`src/rtl/reorder_buffer.sv`:
```
// -----------------------------------------------------------------------------
// reorder_buffer
//
// Circular in-order retirement buffer. Entries are allocated at the tail. Each
// entry receives its result through a tag-addressed writeback. Entries retire
// from the head in program order once their result is present. A flush
// squashes every entry younger than a given tag.
//
// Optional feature (compile-time macro):
//   ROB_WB_BYPASS_EN - a writeback that targets the not-yet-ready head makes
//                      that head committable in the same cycle, with the
//                      writeback data forwarded onto commit_value. When the
//                      macro is not defined, the entry becomes committable one
//                      cycle after its writeback.
//
// Ports:
//   clk, rst             clock; synchronous active-high reset
//   alloc_valid/ready    allocation handshake; the entry is written at the tail
//   alloc_inst_type/preg/lreg   payload of the allocated entry
//   alloc_tag            tail index that the next allocation receives
//   wb_valid/tag/value   result writeback; ignored unless the tag is occupied
//   commit_valid/ready   retire handshake for the head entry
//   commit_tag/inst_type/preg/lreg/value   contents of the head entry
//   flush_valid/tag      squash every entry younger than flush_tag
//   count, empty, full   occupancy
// -----------------------------------------------------------------------------
module reorder_buffer #(
   parameter  int DEPTH      = 4,
   parameter  int DATA_WIDTH = 32,
   parameter  int PREG_BITS  = 6,
   localparam int TW         = $clog2(DEPTH)
) (
   input  logic                  clk,
   input  logic                  rst,
   input  logic                  alloc_valid,
   output logic                  alloc_ready,
   input  logic [1:0]            alloc_inst_type,
   input  logic [PREG_BITS-1:0]  alloc_preg,
   input  logic [4:0]            alloc_lreg,
   output logic [TW-1:0]         alloc_tag,
   input  logic                  wb_valid,
   input  logic [TW-1:0]         wb_tag,
   input  logic [DATA_WIDTH-1:0] wb_value,
   output logic                  commit_valid,
   input  logic                  commit_ready,
   output logic [TW-1:0]         commit_tag,
   output logic [1:0]            commit_inst_type,
   output logic [PREG_BITS-1:0]  commit_preg,
   output logic [4:0]            commit_lreg,
   output logic [DATA_WIDTH-1:0] commit_value,
   input  logic                  flush_valid,
   input  logic [TW-1:0]         flush_tag,
   output logic [TW:0]           count,
   output logic                  empty,
   output logic                  full
);

   localparam logic [TW:0] DEPTH_PTR = (TW+1)'(DEPTH);
   localparam logic [TW:0] ONE_PTR   = (TW+1)'(1);

   // The pointers carry one extra wrap bit, so full and empty can be told
   // apart when the head and tail indices are equal.
   logic [TW:0]           head_q, head_d;
   logic [TW:0]           tail_q, tail_d;
   logic [DEPTH-1:0]      ready_q, ready_d;
   logic [1:0]            itype_q [DEPTH];
   logic [1:0]            itype_d [DEPTH];
   logic [PREG_BITS-1:0]  preg_q  [DEPTH];
   logic [PREG_BITS-1:0]  preg_d  [DEPTH];
   logic [4:0]            lreg_q  [DEPTH];
   logic [4:0]            lreg_d  [DEPTH];
   logic [DATA_WIDTH-1:0] value_q [DEPTH];
   logic [DATA_WIDTH-1:0] value_d [DEPTH];

   logic [TW-1:0] head_idx;
   logic [TW-1:0] tail_idx;
   logic [TW-1:0] wb_off;
   logic [TW-1:0] flush_off;
   logic          wb_hit;
   logic          flush_hit;
   logic          alloc_fire;
   logic          commit_fire;
   logic          head_bypass;

   assign head_idx = head_q[TW-1:0];
   assign tail_idx = tail_q[TW-1:0];

   assign count = tail_q - head_q;
   assign empty = (count == '0);
   assign full  = (count == DEPTH_PTR);

   // Allocation looks only at the registered fullness. A retire in the same
   // cycle does not free a slot early, and a flush cycle never allocates.
   assign alloc_ready = !full && !flush_valid;
   assign alloc_tag   = tail_idx;
   assign alloc_fire  = alloc_valid && alloc_ready;

   // A tag is occupied when its distance from the head, modulo DEPTH, is
   // below the occupancy. This covers every wrap case, including a full buffer.
   assign wb_off    = wb_tag - head_idx;
   assign flush_off = flush_tag - head_idx;
   assign wb_hit    = wb_valid && ({1'b0, wb_off} < count);
   assign flush_hit = flush_valid && ({1'b0, flush_off} < count);

`ifdef ROB_WB_BYPASS_EN
   assign head_bypass = wb_hit && (wb_tag == head_idx) && !ready_q[head_idx];
`else
   assign head_bypass = 1'b0;
`endif

   assign commit_valid     = !empty && (ready_q[head_idx] || head_bypass);
   assign commit_fire      = commit_valid && commit_ready;
   assign commit_tag       = head_idx;
   assign commit_inst_type = itype_q[head_idx];
   assign commit_preg      = preg_q[head_idx];
   assign commit_lreg      = lreg_q[head_idx];
   assign commit_value     = head_bypass ? wb_value : value_q[head_idx];

   // Next-state logic. Writeback, allocation, flush and commit are each
   // evaluated against the registered head/tail, so events in the same cycle
   // combine without seeing each other. The flush target is measured from
   // the pre-commit head. A commit in the same cycle still advances the head,
   // and count then reflects both events. The commit clears the head ready bit
   // last, so an entry that retires on its bypassed writeback leaves no
   // stale ready bit behind.
   always_comb begin
      head_d  = head_q;
      tail_d  = tail_q;
      ready_d = ready_q;
      itype_d = itype_q;
      preg_d  = preg_q;
      lreg_d  = lreg_q;
      value_d = value_q;

      if (wb_hit) begin
         value_d[wb_tag] = wb_value;
         ready_d[wb_tag] = 1'b1;
      end

      if (alloc_fire) begin
         itype_d[tail_idx] = alloc_inst_type;
         preg_d[tail_idx]  = alloc_preg;
         lreg_d[tail_idx]  = alloc_lreg;
         ready_d[tail_idx] = 1'b0;
         tail_d            = tail_q + ONE_PTR;
      end

      if (flush_hit) begin
         tail_d = head_q + {1'b0, flush_off} + ONE_PTR;
      end

      if (commit_fire) begin
         ready_d[head_idx] = 1'b0;
         head_d            = head_q + ONE_PTR;
      end
   end

   // Control state: the pointers and ready bits. Reset discards every entry
   // and overrides any event in the same cycle.
   always_ff @(posedge clk) begin
      if (rst) begin
         head_q  <= '0;
         tail_q  <= '0;
         ready_q <= '0;
      end else begin
         head_q  <= head_d;
         tail_q  <= tail_d;
         ready_q <= ready_d;
      end
   end

   // Payload storage. It has no reset because a slot is only read after an
   // allocation has written it.
   always_ff @(posedge clk) begin
      itype_q <= itype_d;
      preg_q  <= preg_d;
      lreg_q  <= lreg_d;
      value_q <= value_d;
   end

endmodule

```
`config.mk`:
```
export PLATFORM = asap7
export DESIGN_NAME = reorder_buffer
export DESIGN_NICKNAME = d
export VERILOG_FILES = /design/src/rtl/reorder_buffer.sv
export SDC_FILE = /design/constraint.sdc
export NUM_CORES = 1
export LEC_CHECK = 0
export BUFFER_PORTS_ARGS = -buffer_cell BUFx2_ASAP7_75t_R
export CAP_MARGIN = 25
export CORE_MARGIN = 2
export CORE_UTILIZATION = 48
export CORNER = TC
export CTS_BUF_LIST = BUFx4_ASAP7_75t_R BUFx8_ASAP7_75t_R
export CTS_CLUSTER_SIZE = 24
export DETAILED_ROUTE_END_ITERATION = 12
export PLACE_DENSITY = 0.72
export SLEW_MARGIN = 15
export SYNTH_ARGS = -nofsm -noshare
export SYNTH_HDL_FRONTEND = slang
export SYNTH_SLANG_ARGS = --single-unit
```
`constraint.sdc`:
```
# times in ps, capacitances in fF
create_clock -name clk -period 460 [get_ports clk]
set_input_delay 69 -clock clk [delete_from_list [all_inputs] [get_ports clk]]
set_output_delay 69 -clock clk [all_outputs]
set_load 1 [all_outputs]
```
`asap7_excerpts/config.mk`:
```
# Some lines of asap7/config.mk
# A value set with ?= is a default, which the design's own settings replace.
export DONT_USE_CELLS          = *x1p*_ASAP7* *xp*_ASAP7*
export DONT_USE_CELLS          += SDF* ICG*
export IO_PLACER_H             ?= M4
export IO_PLACER_V             ?= M5
export PLACE_DENSITY ?= 0.60
export MIN_ROUTING_LAYER       ?= M2
export MIN_CLK_ROUTING_LAYER   ?= M4
export MAX_ROUTING_LAYER       ?= M7
```
`asap7_excerpts/tech.lef`:
```
# Some lines of asap7/lef/asap7_tech_1x_201209.lef
LAYER M1
  TYPE ROUTING ;
  DIRECTION VERTICAL ;
  PITCH 0.036 ;
  WIDTH 0.018 ;
END M1
LAYER M2
  TYPE ROUTING ;
  DIRECTION HORIZONTAL ;
  WIDTH 0.018 ;
  PITCH 0.045 0.036 ;
END M2
LAYER M3
  TYPE ROUTING ;
  DIRECTION VERTICAL ;
  PITCH 0.036 ;
  WIDTH 0.018 ;
END M3
LAYER M4
  TYPE ROUTING ;
  DIRECTION HORIZONTAL ;
  PITCH 0.048 ;
  WIDTH 0.024 ;
END M4
LAYER M5
  TYPE ROUTING ;
  DIRECTION VERTICAL ;
  PITCH 0.048 ;
  WIDTH 0.024 ;
END M5
LAYER M6
  TYPE ROUTING ;
  DIRECTION HORIZONTAL ;
  PITCH 0.064 ;
  WIDTH 0.032 ;
END M6
LAYER M7
  TYPE ROUTING ;
  DIRECTION VERTICAL ;
  PITCH 0.064 ;
  WIDTH 0.032 ;
  TYPE ROUTING ;
  DIRECTION VERTICAL ;
END M7
# Some lines of asap7/lef/asap7sc7p5t_28_R_1x_220121a.lef
SITE asap7sc7p5t
  CLASS CORE ;
  SIZE 0.054 BY 0.270 ;
END asap7sc7p5t
```
`asap7_excerpts/setRC.tcl`:
```
# Some lines of asap7/setRC.tcl
# Resistance in kohm and capacitance in fF, per um of wire. Final timing uses extracted values instead.
set_layer_rc -layer M2 -resistance 4.62311E-02 -capacitance 1.84542E-01
set_layer_rc -layer M3 -resistance 3.63251E-02 -capacitance 1.53955E-01
set_layer_rc -layer M4 -resistance 2.03083E-02 -capacitance 1.89434E-01
set_layer_rc -layer M5 -resistance 1.93005E-02 -capacitance 1.71593E-01
set_layer_rc -layer M6 -resistance 1.18619E-02 -capacitance 1.76146E-01
set_layer_rc -layer M7 -resistance 1.25311E-02 -capacitance 1.47030E-01
set_wire_rc -signal -resistance 3.23151E-02 -capacitance 1.73323E-01
set_wire_rc -clock -resistance 5.13971E-02 -capacitance 1.44549E-01
```
`asap7_excerpts/cells.lib`:
```
/* Parts of the Liberty data used for synthesis and timing (excerpt, values as in the source). It
   holds, for a selection of cell families, the type with the most instances after synthesis of run
   1. It also covers part of the worst setup path after layout of run 1. Delay tables are given for
   some arcs of that path, cut to the rows and columns near its slews and loads. Where several
   tables fit an arc's edges, the slowest sets its delay; tables that set no delay on this path are
   left out. Units and nominal conditions, the same in each file, are given once. Other cells,
   attributes and tables are omitted. */
/* asap7/lib/NLDM/asap7sc7p5t_AO_RVT_TT_nldm_211120.lib.gz */
library (asap7sc7p5t_AO_RVT_TT_nldm_211120) {
  delay_model : table_lookup;
  capacitive_load_unit (1,ff);
  leakage_power_unit : "1pW";
  time_unit : "1ps";
  voltage_unit : "1V";
  nom_temperature : 25;
  nom_voltage : 0.7;
  operating_conditions (PVT_0P7V_25C) {
    process : 1;
    temperature : 25;
    voltage : 0.7;
  }
  lu_table_template (delay_template_7x7_x1) {
    variable_1 : input_net_transition;
    variable_2 : total_output_net_capacitance;
  }
  cell (AO21x1_ASAP7_75t_R) {
    area : 0.08748;
    pin (Y) {
      direction : output;
      function : "(A1 * A2) + (B)";
      timing () {
        related_pin : "B";
        timing_sense : positive_unate;
        timing_type : combinational;
        when : "(!A1 * A2)";
        cell_fall (delay_template_7x7_x1) {
          index_1 ("5, 10, 20");
          index_2 ("0.72, 1.44, 2.88, 5.76");
          values ( \
            "20.81, 23.8612, 29.1279, 38.7999", \
            "22.0584, 25.1099, 30.3734, 40.0511", \
            "24.6174, 27.6486, 32.9208, 42.6057" \
          );
        }
      }
    }
    pin (A1) {
      direction : input;
      capacitance : 0.556025;
    }
    pin (A2) {
      direction : input;
      capacitance : 0.57002;
    }
    pin (B) {
      direction : input;
      capacitance : 0.570737;
    }
  }
}
/* asap7/lib/NLDM/asap7sc7p5t_INVBUF_RVT_TT_nldm_220122.lib.gz */
library (asap7sc7p5t_INVBUF_RVT_TT_nldm_211120) {
  lu_table_template (delay_template_7x7_x1) {
    variable_1 : input_net_transition;
    variable_2 : total_output_net_capacitance;
  }
  cell (BUFx10_ASAP7_75t_R) {
    area : 0.20412;
    pin (Y) {
      direction : output;
      function : "A";
      timing () {
        related_pin : "A";
        timing_sense : positive_unate;
        timing_type : combinational;
        cell_fall (delay_template_7x7_x1) {
          index_1 ("20, 40");
          index_2 ("46.08, 92.16");
          values ( \
            "43.5095, 59.3371", \
            "50.4936, 66.3514" \
          );
        }
      }
    }
    pin (A) {
      direction : input;
      capacitance : 1.20694;
    }
  }
  cell (BUFx2_ASAP7_75t_R) {
    area : 0.0729;
    pin (Y) {
      direction : output;
      function : "A";
      timing () {
        related_pin : "A";
        timing_sense : positive_unate;
        timing_type : combinational;
        cell_fall (delay_template_7x7_x1) {
          index_1 ("5, 10, 20");
          index_2 ("1.44, 2.88");
          values ( \
            "18.469, 21.5177", \
            "20.1543, 23.2247", \
            "23.8343, 26.8191" \
          );
        }
      }
    }
    pin (A) {
      direction : input;
      capacitance : 0.534279;
    }
  }
}
/* asap7/lib/NLDM/asap7sc7p5t_OA_RVT_TT_nldm_211120.lib.gz */
library (asap7sc7p5t_OA_RVT_TT_nldm_211120) {
  lu_table_template (delay_template_7x7_x1) {
    variable_1 : input_net_transition;
    variable_2 : total_output_net_capacitance;
  }
  cell (OA211x2_ASAP7_75t_R) {
    area : 0.11664;
    pin (Y) {
      direction : output;
      function : "(A1 * B * C) + (A2 * B * C)";
      timing () {
        related_pin : "A2";
        timing_sense : positive_unate;
        timing_type : combinational;
        cell_fall (delay_template_7x7_x1) {
          index_1 ("160, 320");
          index_2 ("1.44, 2.88, 5.76");
          values ( \
            "68.507, 72.948, 79.8174", \
            "90.3945, 95.163, 102.684" \
          );
        }
      }
    }
    pin (A1) {
      direction : input;
      capacitance : 0.488092;
    }
    pin (A2) {
      direction : input;
      capacitance : 0.516908;
    }
    pin (B) {
      direction : input;
      capacitance : 0.393812;
    }
    pin (C) {
      direction : input;
      capacitance : 0.404454;
    }
  }
  cell (OA21x2_ASAP7_75t_R) {
    area : 0.10206;
    leakage_power () {
      value : 177.822;
    }
    pin (Y) {
      direction : output;
      function : "(A1 * B) + (A2 * B)";
    }
    pin (A1) {
      direction : input;
      capacitance : 0.554684;
    }
    pin (A2) {
      direction : input;
      capacitance : 0.584891;
    }
    pin (B) {
      direction : input;
      capacitance : 0.572654;
    }
  }
}
/* asap7/lib/NLDM/asap7sc7p5t_SEQ_RVT_TT_nldm_220123.lib */
library (asap7sc7p5t_SEQ_RVT_TT_nldm_220123) {
  lu_table_template (delay_template_7x7) {
    variable_1 : input_net_transition;
    variable_2 : total_output_net_capacitance;
  }
  cell (DFFHQNx1_ASAP7_75t_R) {
    area : 0.2916;
    leakage_power () {
      value : 229.737;
    }
    pin (QN) {
      direction : output;
      function : "IQN";
    }
    pin (CLK) {
      direction : input;
      capacitance : 0.474736;
    }
    pin (D) {
      direction : input;
      capacitance : 0.558822;
    }
    ff (IQN,IQNN) {
      clocked_on : "CLK";
      next_state : "!D";
    }
  }
  cell (DFFHQNx3_ASAP7_75t_R) {
    area : 0.32076;
    pin (QN) {
      direction : output;
      function : "IQN";
      timing () {
        related_pin : "CLK";
        timing_sense : non_unate;
        timing_type : rising_edge;
        cell_fall (delay_template_7x7) {
          index_1 ("10, 20, 40");
          index_2 ("1.44, 2.88");
          values ( \
            "67.3921, 72.3184", \
            "70.7172, 75.6469", \
            "76.4094, 81.3386" \
          );
        }
      }
    }
    pin (CLK) {
      direction : input;
      capacitance : 0.475262;
    }
    pin (D) {
      direction : input;
      capacitance : 0.55868;
    }
    ff (IQN,IQNN) {
      clocked_on : "CLK";
      next_state : "!D";
    }
  }
}
/* asap7/lib/NLDM/asap7sc7p5t_SIMPLE_RVT_TT_nldm_211120.lib.gz */
library (asap7sc7p5t_SIMPLE_RVT_TT_nldm_211120) {
  cell (NAND2x1_ASAP7_75t_R) {
    area : 0.08748;
    leakage_power () {
      value : 91.2355;
    }
    pin (Y) {
      direction : output;
      function : "(!A) + (!B)";
    }
    pin (A) {
      direction : input;
      capacitance : 0.990183;
    }
    pin (B) {
      direction : input;
      capacitance : 0.990331;
    }
  }
}
```
# Word level (Yosys, flattened, before mapping)
# Index checks and enable logic that the tools add are counted.
dict set report word_totals {
  regBits 190
  input_bits 55
  elab_cells 101
}
dict set report op_classes {
  addsub 7
  magnitude_cmp 13
  n_eq_ne 1
  n_mux 37
  n_bitwise 8
  n_reduce_logical 16
}
# cell count
set ops {}
lappend ops {{$bwmux 128} 1}
lappend ops {{$mux 32} 3}
lappend ops {{$bmux 32 s2} 1}
lappend ops {{$demux 32 s2} 1}
lappend ops {{$bwmux 24} 1}
lappend ops {{$bwmux 20} 1}
lappend ops {{$mux 6} 3}
lappend ops {{$mux 5} 3}
lappend ops {{$bmux 6 s2} 1}
lappend ops {{$demux 6 s2} 1}
lappend ops {{$mux 4} 3}
lappend ops {{$logic_and 1x1->1} 11}
lappend ops {{$bmux 5 s2} 1}
lappend ops {{$demux 5 s2} 1}
lappend ops {{$add 3x1->3 const B} 3}
lappend ops {{$ge 3x3->1 const B} 3}
lappend ops {{$lt 2x3->1 const B} 3}
lappend ops {{$not 2->3} 3}
lappend ops {{$and 4x4->4} 2}
lappend ops {{$bwmux 8} 1}
lappend ops {{$not 4->4} 2}
lappend ops {{$demux 1 s2} 3}
lappend ops {{$ge 2x1->1 const B} 3}
lappend ops {{$lt 2x3->1} 2}
lappend ops {{15 further kinds} 25}

# Logic depth before layout (Yosys ltp)
# Gate-level depths: netlist of run 1.
dict set report depth {
  depth_word 10
  depth_mapped 14
  ltp_nobuf 10
}

# Worst setup path after synthesis of run 1
# Ideal clock, no wire load.
dict set report synth_timing {
  kind {register -> register}
  from {register head_q[0]}
  to {register value_q[118] in the netlist's numbering}
  arrival_ps 436.7
  t_required_ps 442.5
  path_slack_ps 5.8
  path_stages_with_launch 13
  path_buffers 4
  cell_sequence {DFFHQNx1 > INVx1 > BUFx2 > BUFx2 > NAND2x1 > FAx1 > INVx1 > NAND2x1 > AO31x2 > BUFx3 > BUFx4f > NAND2x1 > OA21x2}
}
dict set report synth_via {
  elab_chain_cells 3
}
# item line_no
set synth_lines {}
lappend synth_lines {{from (decl)} 63} ;# logic [TW:0] head_q, head_d;
lappend synth_lines {{from (signal assigned)} 162} ;# head_q <= '0;
lappend synth_lines {{from (signal assigned)} 166} ;# head_q <= head_d;
lappend synth_lines {{$sub 3x3->3} 88} ;# assign count = tail_q - head_q;
lappend synth_lines {{named net count[1]} 53} ;# output logic [TW:0] count,
lappend synth_lines {{$lt 2x3->1} 102} ;# assign wb_hit = wb_valid && ({1'b0, wb_off} < count);
lappend synth_lines {{$logic_and 1x1->1} 102}
lappend synth_lines {{to (signal assigned)} 178} ;# value_q <= value_d;
lappend synth_lines {{to (decl)} 72} ;# logic [DATA_WIDTH-1:0] value_q [DEPTH];
# The timed path passes the listed nets, and every way through them passes these cells.
# A chain may end at the register's enable or synchronous reset.

# Worst setup path in the final report of run 1
dict set report layout_timing {
  from {register head_q[1]}
  to {output port commit_value[1]}
}
dict set report layout_via {
  elab_chain_cells 4
}
# item line_no
set layout_lines {}
lappend layout_lines {{$not 2->3 (implied by the code)} 117} ;# assign commit_value = head_bypass ? wb_value : value_q[head_idx];
lappend layout_lines {{$bmux 32 s2} 117}
lappend layout_lines {{$mux 32 (implied by the code) (2 in a row)} 117}
lappend layout_lines {{to (decl)} 50} ;# output logic [DATA_WIDTH-1:0] commit_value,
# Every way passes these cells. The select of a mux whose other input is x is not followed.

# Use of the excerpt's cells after synthesis of run 1
# cell_type count area_um2
set synth_cell_usage {}
lappend synth_cell_usage {NAND2x1 194 16.971}
lappend synth_cell_usage {DFFHQNx1 190 55.404}
lappend synth_cell_usage {OA21x2 143 14.595}
lappend synth_cell_usage {AO21x1 75 6.561}
lappend synth_cell_usage {BUFx2 52 3.791}
lappend synth_cell_usage {OA211x2 46 5.365}
lappend synth_cell_usage {{types not in the excerpt (28)} 300 28.606}
lappend synth_cell_usage {total 1000 131.293}

# Worst setup path after layout of run 1, arc by arc
# Extracted parasitics: loads include the wires, and delays are computed at the effective capacitance, not at the whole load.
dict set report layout_launch {
  kind {register -> output}
  launch_clock_arrival_ps 79.8
}
# cell_type arc edge_in_out input_wire_delay_ps in_slew_ps load_cap_fF arc_delay_ps out_arrival_ps
set layout_arcs {}
lappend layout_arcs {DFFHQNx3 {CLK to QN} {rise to fall} 0.0 21.0 2.07 73.1 152.9}
lappend layout_arcs {BUFx10 {A to Y} {fall to fall} 0.2 28.9 84.73 36.2 189.2}
lappend layout_arcs {OA211x2 {A2 to Y} {fall to fall} 57.6 187.6 0.77 70.2 317.0}
lappend layout_arcs {AO21x1 {B to Y} {fall to fall} 0.1 17.5 1.51 27.1 344.3}
lappend layout_arcs {BUFx2 {A to Y} {fall to fall} 0.4 17.2 1.34 22.5 367.2}
dict set report layout_path_end {
  arrival_ps 367.3
  t_required_ps 391.0
  path_slack_ps 23.7
}

==> impl_metrics.toml, run 1 <==
[yosys]
synth_largest_type_area_fraction = 0.422
ys_ff_latch = 190
ys_warn_count = 1
synth.most_common_cell = "NAND2x1_ASAP7_75t_R"
post_synthesis_async_set_or_reset_flop_share = 0
syn_area_um2 = 131
register_area_share_after_synthesis = 0.422
post_synth.cell_area_avg_um2 = 0.131
yosys.area.top_type = "DFFHQNx1_ASAP7_75t_R"
synthesis.nets = 1056
synthDistinctLibCells = 34
post_synth_most_frequent_cells = "194 x NAND2x1_ASAP7_75t_R, 190 x DFFHQNx1_ASAP7_75t_R, 143 x OA21x2_ASAP7_75t_R"
synth_ff_type = "DFFHQNx1_ASAP7_75t_R"
syn_inst = 1000
synth_area_leaders = "DFFHQNx1_ASAP7_75t_R 42%, NAND2x1_ASAP7_75t_R 13%, OA21x2_ASAP7_75t_R 11%"

[clock_tree]
depth_of_the_cts_h_tree = 4
clkTransAtPathRegs_ps = 27
cts-root-buf = "BUFx4_ASAP7_75t_R"
clkLatencyLatePin_ps = 81
number_of_buffers_created_by_cts = 17
tritoncts_num_sinks = 190
cts.path.max_buffers = 2
tritoncts_clock_tree = "built"

[sta]
finalCriticalPeriod_ps = 436
setup_viol_count_final = 0
final_critical_path_setup_slack_ps = 23.7
ratio_of_final_minimum_period_to_clock_period = 0.949
fin_worst_skew_ps = 6.77
maxSlewViolCount = 0
final.setup.tns_ps = 0
finalHoldViolations = 0
achievable-frequency_ghz = 2.29
max-slew-margin-rel = 0.362
rsz0062_at_grt = "false"
worst-slew-pin-transition_ps = 204

[detailed_routing]
vias = 8428
post_drt_wl_per_cell_um = 2.02
post-route-drc-count = 0
remaining_antenna_violation_count_after_routing = 0
dr.pass1.iters = 3
drtIter0Drc = 164
routed_via_density = 6.99
finalWirelength_mm = 2.43

[placed_design]
placement.setup.worst_slack_ps = 39.6
io_buf_count = 110
place_congestion = 0.519
hpwlAfterDp_mm = 1.61

[die]
ioPinCount = 111
number_of_placement_rows = 60
core-area_um2 = 267
horizontal_die_dimension_um = 20.5
die_h_um = 20.5
die_area_um2 = 422
floorplan.initialDensity = 0.492

[finish]
antenna_cells_inserted = 0
area.growth.synth_to_final_pct = 10.5
fraction_of_final_layout_cells_with_drive_strength_greater_than_1 = 0.411
nets = 1128

[critical_path]
criticalPathCategory = "reg2out"
worst-path-max-fanout = 103
critical_path.startpoint_type = "flop"
critical_path_buf_inv_count = 2
cp_slowest_stage_delay_ps = 73
critical_path.cell_chain = "BUFx10 > OA211x2 > AO21x1 > BUFx2"
worstPathArrival_ps = 367
worst_setup_path_end_kind = "output pin"
data_required_time_at_the_worst_endpoint_ps = 391
critPathTopFamily = "compound AO/OA/AOI/OAI gates"
cpMaxStageDelayCell = "DFFHQNx3_ASAP7_75t_R"

[global_route]
grt_pass1_vias = 7882
grt_start_max_net_pins = 104
gr-total-overflow = 0
track_usage = 0.0693
grt_first_pass_wirelength_mm = 3.95

[hold_path]
hold_path_class = "in2reg"

[power]
power.static_leakage_nw = 135
power_per_cell_area_nw_per_um2 = 12800
worst_ir_drop_vdd_uv = 5970

[job]
timing.max_cap.violations = 0

[run_status]
status = "completed"
power breakdown:
part | leakage [nW] | switching (W) | internal (W)
Sequential | 42.8 | 0.000137 | 0.000821
Clock | 6.49 | 0.000210 | 0.000148
Combinational | 85.4 | 0.000184 | 0.000350
Total | 135 | 0.000531 | 0.00132
worst register-to-register path, stage delays in order, from the launching register on:
cell and delay [ps]:
DFFHQNx3_ASAP7_75t_R 73, BUFx3_ASAP7_75t_R 33, FAx1_ASAP7_75t_R 100, INVx1_ASAP7_75t_R 36
NAND2x1_ASAP7_75t_R 27, AO31x2_ASAP7_75t_R 53, BUFx6f_ASAP7_75t_R 47, NAND2x1_ASAP7_75t_R 27
OA21x2_ASAP7_75t_R 23
final cells by class:
type / instances / area (µm²)
fill: 1422 / 122
multi-input combinational: 669 / 66.3
sequential: 190 / 55.4
timing repair buffer: 133 / 10.7
tap: 120 / 3.50
clock inverter: 15 / 3.41
clock buffer: 17 / 2.90
inverter: 61 / 2.76
timing repair:
action                                 in CTS  in global routing
resized for setup                           0                  4
hold buffers                                0                  1
setup buffers                               0                  2
setup endpoints to repair                   0                 28
endpoints found under the hold margin       0                  1
sequential cells by signal, indices dropped and copies added (netlist names):
register,count
tail_q,3
preg_q,24
lreg_q,20
itype_q,8
head_q,3
ready_q,4
value_q,128
layer usage:
metal | GRT usage | up-vias | wire [µm]
M1 | - | 3455 | -
M2 | 0.168 | 4574 | 1060
M3 | 0.128 | 317 | 1100
M4 | 0.0247 | 82 | 196
M5 | 0.0189 | 0 | 74
M6 | 0 | 0 | 0
M7 | 0 | - | 0
kinds of logic (layout without fill, tap and decap cells):
family | Yosys count | count (layout) | synth area share
adder cells (fa/ha/maj) | 1 | 1 | 0.00155
AND/OR/NAND/NOR | 314 | 314 | 0.212
XOR/XNOR | 11 | 11 | 0.0135
AO/OA/AOI/OAI | 343 | 343 | 0.278
flip-flops | 190 | 190 | 0.422
buffers and inverters | 141 | 226 | 0.0736
stage by stage:
step | area, µm² | cells | util | power [W] | hold slack, ps
5_1_grt | 145 | 1205 | 0.544 | 0.00191 | 3.09
4_1_cts | 145 | 1202 | 0.542 | 0.00186 | 1.26
2_1_floorplan | 131 | 1000 | - | 0.00142 | 50.7
3_5_place_dp | 138 | 1170 | 0.518 | 0.00152 | 52.5
6_report | 145 | 1205 | 0.544 | 0.00185 | 8.74
3_3_place_gp | 138 | 1170 | 0.518 | 0.00151 | 52.0
final timing paths:
| path | startpoint | endpoint | slack [ps] | cells after the start |
|---|---|---|---|---|
| hold / removal | alloc_preg[5] | preg_q[11]$_DFFE_PP_ | 9 | 2 |
| hold reg to reg | ready_q[0]$_SDFF_PP0_ | ready_q[0]$_SDFF_PP0_ | 53 | 1 |
| setup / recovery | head_q[1]$_SDFFE_PP0P_ | commit_value[1] | 24 | 4 |
| setup reg to reg | head_q[1]$_SDFFE_PP0P_ | value_q[107]$_DFFE_PP_ | 27 | 8 |
cells in the final DEF, fill, tap and decap left out, types with 3 or more instances in the layout:
cell                   synthesis  final
NAND2x1_ASAP7_75t_R          194    193
DFFHQNx1_ASAP7_75t_R         190    188
OA21x2_ASAP7_75t_R           143    143
BUFx2_ASAP7_75t_R             52    111
AO21x1_ASAP7_75t_R            75     75
INVx1_ASAP7_75t_R             59     57
OAI21x1_ASAP7_75t_R           46     46
OA211x2_ASAP7_75t_R           46     46
OR2x2_ASAP7_75t_R             45     45
NOR2x1_ASAP7_75t_R            30     30
AND3x1_ASAP7_75t_R            19     19
BUFx8_ASAP7_75t_R              0     16
AO21x2_ASAP7_75t_R            14     14
BUFx6f_ASAP7_75t_R             3     10
BUFx3_ASAP7_75t_R             17     10
AND2x2_ASAP7_75t_R             9      9
AOI21x1_ASAP7_75t_R            9      9
OR3x1_ASAP7_75t_R              9      9
XNOR2x2_ASAP7_75t_R            6      6
CKINVDCx8_ASAP7_75t_R          0      5
AO31x2_ASAP7_75t_R             4      4
XOR2x2_ASAP7_75t_R             4      4
INVx2_ASAP7_75t_R              1      3
OR4x1_ASAP7_75t_R              3      3
AND4x1_ASAP7_75t_R             3      3
INVx5_ASAP7_75t_R              0      3
Power figures use the tool's default switching activity.
==> inputs of run 2 (changes only) <==
ABC_AREA = 1   (was not set)
==> run 2 against run 1 <==
Clock-buffer cell count is 1 higher. Wire length is 17% higher. Synthesized area up 3.2%. Clock power shrank 2%. Cell area up 3.6%. Clock skew decreased by 1.4 ps.
==> impl_metrics.toml, run 2 <==
[run_status]
status = "completed"

[placed_design]
io_buf_count = 110
place_congestion = 0.551
hpwlAfterDp_mm = 1.87
placement.setup.worst_slack_ps = 7.63

[clock_tree]
depth_of_the_cts_h_tree = 4
clkTransAtPathRegs_ps = 22
cts.path.max_buffers = 2
tritoncts_clock_tree = "built"
clkLatencyLatePin_ps = 82
cts-root-buf = "BUFx4_ASAP7_75t_R"
number_of_buffers_created_by_cts = 17
tritoncts_num_sinks = 190

[finish]
top_register = "value_q"
mostFrequentLayoutCell = "NAND2x1_ASAP7_75t_R"
largest_register_ffs = 128
largestRegisters = "value_q x128, preg_q x24, lreg_q x20"
nets = 1187
seq_area_um2 = 55.4
fraction_of_final_layout_cells_with_drive_strength_greater_than_1 = 0.224
multi_input_comb_area_um2 = 70.4
filler_cell_count = 1445
antenna_cells_inserted = 0
area.growth.synth_to_final_pct = 10.9
layout_common_cells = "285 x NAND2x1_ASAP7_75t_R, 190 x DFFHQNx1_ASAP7_75t_R, 148 x AO21x1_ASAP7_75t_R"

[detailed_routing]
drtIter0Drc = 272
route.m4.wl_um = 261
routed_via_density = 7.16
post_drt_wl_per_cell_um = 2.24
vias = 9068
post-route-drc-count = 0
routed-wl-m3_mm = 1.41
dr.pass1.iters = 4
finalWirelength_mm = 2.84
remaining_antenna_violation_count_after_routing = 0
route.layer.m2.wl_mm = 1.08

[global_route]
grt_pass1_vias = 8398
grt_start_max_net_pins = 110
gr-total-overflow = 0
grt_first_pass_wirelength_mm = 4.43
track_usage = 0.0794

[sta]
hold_slack_ps = 12.1
ratio_of_final_minimum_period_to_clock_period = 0.958
worst-slew-pin-transition_ps = 132
fin_worst_skew_ps = 5.41
max-slew-margin-rel = 0.586
final_critical_path_setup_slack_ps = 19.5
rsz0062_at_grt = "false"
setup_viol_count_final = 0
maxSlewViolCount = 0
achievable-frequency_ghz = 2.27
finalHoldViolations = 0
finalCriticalPeriod_ps = 441
final.setup.tns_ps = 0

[die]
ioPinCount = 111
number_of_placement_rows = 61
die_h_um = 20.8
horizontal_die_dimension_um = 20.8
floorplan.initialDensity = 0.491
die_area_um2 = 433
core-area_um2 = 276

[yosys]
post_synth_most_frequent_cells = "285 x NAND2x1_ASAP7_75t_R, 190 x DFFHQNx1_ASAP7_75t_R, 148 x AO21x1_ASAP7_75t_R"
synthDistinctLibCells = 30
synthesis.nets = 1102
ys_ff_latch = 190
syn_area_um2 = 135
synth_largest_type_area_fraction = 0.409
register_area_share_after_synthesis = 0.409
synth_ff_type = "DFFHQNx1_ASAP7_75t_R"
synth_area_leaders = "DFFHQNx1_ASAP7_75t_R 41%, NAND2x1_ASAP7_75t_R 18%, AO21x1_ASAP7_75t_R 9.6%"
syn_inst = 1046
yosys.area.top_type = "DFFHQNx1_ASAP7_75t_R"
post_synthesis_async_set_or_reset_flop_share = 0
ys_warn_count = 1
synth.most_common_cell = "NAND2x1_ASAP7_75t_R"
post_synth.cell_area_avg_um2 = 0.130

[power]
design_power_total_w = 0.00198
power_per_cell_area_nw_per_um2 = 13200
worst_ir_drop_vdd_uv = 3540
power.static_leakage_nw = 124

[critical_path]
critical_path.startpoint_type = "flop"
worst-path-max-fanout = 31
criticalPathCategory = "reg2out"
worstPathArrival_ps = 372
data_required_time_at_the_worst_endpoint_ps = 391
worst_setup_path_end_kind = "output pin"

[job]
timing.max_cap.violations = 0

[hold_path]
hold_path_class = "in2reg"
run 2: cell count changes after synthesis, sizes merged, moves of 9 or more:
cell,delta
OA21,-142
NAND2,+92
AO21,+72
OA211,-46
OR2,-43
NOR2,+35
AO221,+30
OA22,+30
OAI22,+30
OAI21,-23
INV,+22
AOI21,+21
AND3,-18
OR3,-9
run 2: final timing paths:
kind                                               to                   start  slack, ps  cells after the start
worst max-delay path                     commit_valid  head_q[1]$_SDFFE_PP0P_         19                      8
worst min-delay path             lreg_q[11]$_DFFE_PP_           alloc_lreg[1]         12                      3
worst max register to register  value_q[20]$_DFFE_PP_  head_q[0]$_SDFFE_PP0P_         48                     12
worst min register to register    preg_q[7]$_DFFE_PP_     preg_q[7]$_DFFE_PP_         52                      1
run 2: critical path: stages, from the launching register on:
cell and delay (ps):
DFFHQNx1_ASAP7_75t_R 65, BUFx3_ASAP7_75t_R 36, INVx1_ASAP7_75t_R 27, NOR2x1_ASAP7_75t_R 23
BUFx4f_ASAP7_75t_R 42, AOI22x1_ASAP7_75t_R 27, NAND2x1_ASAP7_75t_R 17, AND2x2_ASAP7_75t_R 26
BUFx2_ASAP7_75t_R 20
run 2: repair_timing:
| action | in CTS | in global routing |
|---|---|---|
| endpoints found under the hold margin | 0 | 4 |
| hold buffers | 0 | 1 |
| resized for setup | 2 | 8 |
| pin swaps | 0 | 2 |
| setup buffers | 0 | 3 |
| setup endpoints to repair | 11 | 136 |
run 2: power by group:
group	internal, W	switching [W]
sequential	0.000895	0.000144
combinational	0.000338	0.000256
clock	0.000149	0.000201
run 2: cells by family (layout without fill, tap and decap cells):
logic type / count (synthesis) / in the layout / share of synthesized area
flops: 190 / 190 / 0.409
compound gates: 307 / 307 / 0.251
buf+inv: 157 / 255 / 0.0716
xor+xnor: 13 / 13 / 0.0155
fa+ha+maj: 1 / 1 / 0.00151
simple gates: 378 / 378 / 0.252
run 2: routing by layer:
| layer | up-vias | GRT usage | part of all wire |
|---|---|---|---|
| M1 | 3600 | - | - |
| M2 | 4955 | 0.176 | 0.38 |
| M3 | 430 | 0.162 | 0.50 |
| M4 | 83 | 0.0276 | 0.092 |
| M5 | 0 | 0.0200 | 0.032 |
| M6 | 0 | 0 | 0 |
| M7 | - | 0 | 0 |
run 2: layout make-up:
class | instances | share of cell area
Inverter | 83 | 0.0250
Sequential cell | 190 | 0.369
Clock buffer | 18 | 0.0205
Clock inverter | 14 | 0.0173
Timing Repair Buffer | 140 | 0.0764
Multi-Input combinational cell | 699 | 0.468
Tap cell | 122 | 0.0237
run 2: per-stage QoR:
step / std cells / util / area (µm²)
2_1_floorplan: 1046 / - / 136
3_3_place_gp: 1230 / 0.522 / 144
3_5_place_dp: 1230 / 0.522 / 144
4_1_cts: 1262 / 0.543 / 150
5_1_grt: 1266 / 0.545 / 150
6_report: 1266 / 0.545 / 150
==> inputs of run 3 (changes only) <==
CORE_UTILIZATION = 40   (was 48)
PLACE_DENSITY = not set   (was 0.72)
==> run 3 against run 2 <==
Cell count is 1.0% higher. Via count rose by 0.45%. Sequential power barely moved. Register-to-register slack worse by 10 ps. Clock power is 5% lower. Clock-buffer cell count is the same. Wire length is 6.6% higher. Worst hold slack worse by 7.1 ps. Largest cell class unchanged.
==> impl_metrics.toml, run 3 (synthesis results as in run 2) <==
[critical_path]
cp_slowest_stage_delay_ps = 67
reg2regPathDepth = 9
critical_path.startpoint_type = "flop"
worst-path-max-fanout = 24
reg2reg_from = "tail_q[1]$_SDFFE_PP0P_"
r2r-end = "value_q[53]$_DFFE_PP_"
critPathTopFamily = "buffers and inverters"
worst_setup_path_end_kind = "output pin"
critical_path_buf_inv_count = 4
worstPathArrival_ps = 375
rrSetupSlack_ps = 38
data_required_time_at_the_worst_endpoint_ps = 391
depth_of_the_critical_timing_path_with_buffers_and_inverters_included = 7
critical_path.cell_chain = "BUFx3 > NOR2x1 > INVx2 > BUFx4 > OAI22x1 > AO221x1 > BUFx2"
criticalPathCategory = "reg2out"
cpMaxStageDelayCell = "DFFHQNx1_ASAP7_75t_R"

[detailed_routing]
finalWirelength_mm = 3.03
vias = 9109
post_drt_wl_per_cell_um = 2.37
remaining_antenna_violation_count_after_routing = 0
dr.pass1.iters = 4
post-route-drc-count = 0
routed_via_density = 7.12
drtIter0Drc = 194

[power]
power.combinational.fraction = 0.302
power.static_leakage_nw = 123
power_per_cell_area_nw_per_um2 = 13100
clkPwrFrac = 0.170
power.switching_fraction = 0.301
pwr-share-seq = 0.528
p_sw_w = 0.000593
p_int_w = 0.00137
worst_ir_drop_vdd_uv = 4090

[sta]
hold_slack_ps = 5.02
worst-slew-pin-transition_ps = 186
finalHoldViolations = 0
final.setup.tns_ps = 0
achievable-frequency_ghz = 2.25
maxSlewViolCount = 0
fin_worst_skew_ps = 5.80
rsz0062_at_grt = "false"
ratio_of_final_minimum_period_to_clock_period = 0.964
max-slew-margin-rel = 0.419
finalCriticalPeriod_ps = 443
setup_viol_count_final = 0

[die]
ioPinCount = 111
die_h_um = 22.4
core-area_um2 = 331
horizontal_die_dimension_um = 22.4
die_area_um2 = 502
number_of_placement_rows = 67
floorplan.initialDensity = 0.409

[job]
timing.max_cap.violations = 0

[global_route]
track_usage = 0.0716
grt_first_pass_wirelength_mm = 4.59
grt_pass1_vias = 8339
gr-total-overflow = 0
grt_start_max_net_pins = 109

[clock_tree]
cts-root-buf = "BUFx4_ASAP7_75t_R"
cts.path.max_buffers = 2
number_of_buffers_created_by_cts = 17
tritoncts_clock_tree = "built"
hold_buffers = 0
depth_of_the_cts_h_tree = 4
tritoncts_num_sinks = 190
clkTransAtPathRegs_ps = 21
clkLatencyLatePin_ps = 81

[placed_design]
place_congestion = 0.531
io_buf_count = 110
hpwlAfterDp_mm = 1.96

[finish]
largest_register_ffs = 128
nets = 1188
mostFrequentLayoutCell = "NAND2x1_ASAP7_75t_R"
fraction_of_final_layout_cells_with_drive_strength_greater_than_1 = 0.224
filler_cell_count = 1717
layout_common_cells = "285 x NAND2x1_ASAP7_75t_R, 190 x DFFHQNx1_ASAP7_75t_R, 148 x AO21x1_ASAP7_75t_R"
largestRegisters = "value_q x128, preg_q x24, lreg_q x20"
top_register = "value_q"
area.growth.synth_to_final_pct = 10.5
antenna_cells_inserted = 0

[hold_path]
hold_path_class = "in2reg"
hold_path_depth = 2
hold_path_startpoint = "rst"
hold_end = "tail_q[1]$_SDFFE_PP0P_"

[run_status]
status = "completed"
-- run 3: cell types whose count changed in the layout (fill, tap and decap cells not counted), sizes merged --
cell     delta
CKINVDC     -1
INV         +1
BUF         +1
-- run 3: worst max path at each step --
stage / from / to / slack, ps
after floorplan: head_q[0]$_SDFFE_PP0P_ / value_q[1]$_DFFE_PP_ / 7
after global placement: tail_q[1]$_SDFFE_PP0P_ / ready_q[1]$_SDFF_PP0_ / 13
after detailed placement: tail_q[1]$_SDFFE_PP0P_ / ready_q[1]$_SDFF_PP0_ / 4
after CTS: tail_q[1]$_SDFFE_PP0P_ / ready_q[1]$_SDFF_PP0_ / 0.5
after global routing: head_q[1]$_SDFFE_PP0P_ / commit_valid / 0.9
final: head_q[1]$_SDFFE_PP0P_ / commit_value[19] / 17
-- run 3: power by group through the flow --
stage               clock (W)  combinational, W  sequential, W
floorplan                   0          0.000485        0.00104
global placement            0          0.000594        0.00106
detailed placement          0          0.000598        0.00106
CTS                  0.000338          0.000602        0.00104
global route         0.000352          0.000631        0.00105
finish               0.000334          0.000594        0.00104
-- run 3: layout make-up --
| class | instances | area [µm²] | share of cell area |
|---|---|---|---|
| Clock inverter | 14 | 2.14 | 0.0143 |
| Sequential cell | 190 | 55.4 | 0.370 |
| Timing Repair Buffer | 141 | 11.2 | 0.0751 |
| Clock buffer | 18 | 3.00 | 0.0201 |
| Inverter | 83 | 3.69 | 0.0246 |
| Multi-Input combinational cell | 699 | 70.4 | 0.470 |
| Tap cell | 134 | 3.91 | 0.0261 |
-- run 3: through the flow --
stage / total power [W] / std cells / utilization / worst slack, ps / area [µm²]
6_report: 0.00197 / 1279 / 0.452 / 16.5 / 150
5_1_grt: 0.00204 / 1279 / 0.452 / 0.900 / 150
4_1_cts: 0.00198 / 1278 / 0.452 / 0.451 / 150
3_5_place_dp: 0.00166 / 1246 / 0.436 / 4.45 / 144
3_3_place_gp: 0.00166 / 1246 / 0.436 / 12.7 / 144
2_1_floorplan: 0.00153 / 1046 / - / 6.74 / 136
-- run 3: metal layers --
metal / part of all wire / global-route usage / routed length [µm] / vias to the layer above
M1: - / - / - / 3601
M2: 0.41 / 0.160 / 1230 / 5032
M3: 0.47 / 0.140 / 1440 / 393
M4: 0.081 / 0.0268 / 245 / 83
M5: 0.037 / 0.0214 / 113 / 0
M6: 0 / 0 / 0 / 0
M7: 0 / 0 / 0 / -
-- run 3: timing repair --
| action | 4_1_cts | 5_1_grt |
|---|---|---|
| resized for setup | 1 | 4 |
| pin swaps | 1 | 1 |
| cloned | 0 | 0 |
| setup buffers | 0 | 1 |
| endpoints found under the setup margin | 10 | 123 |
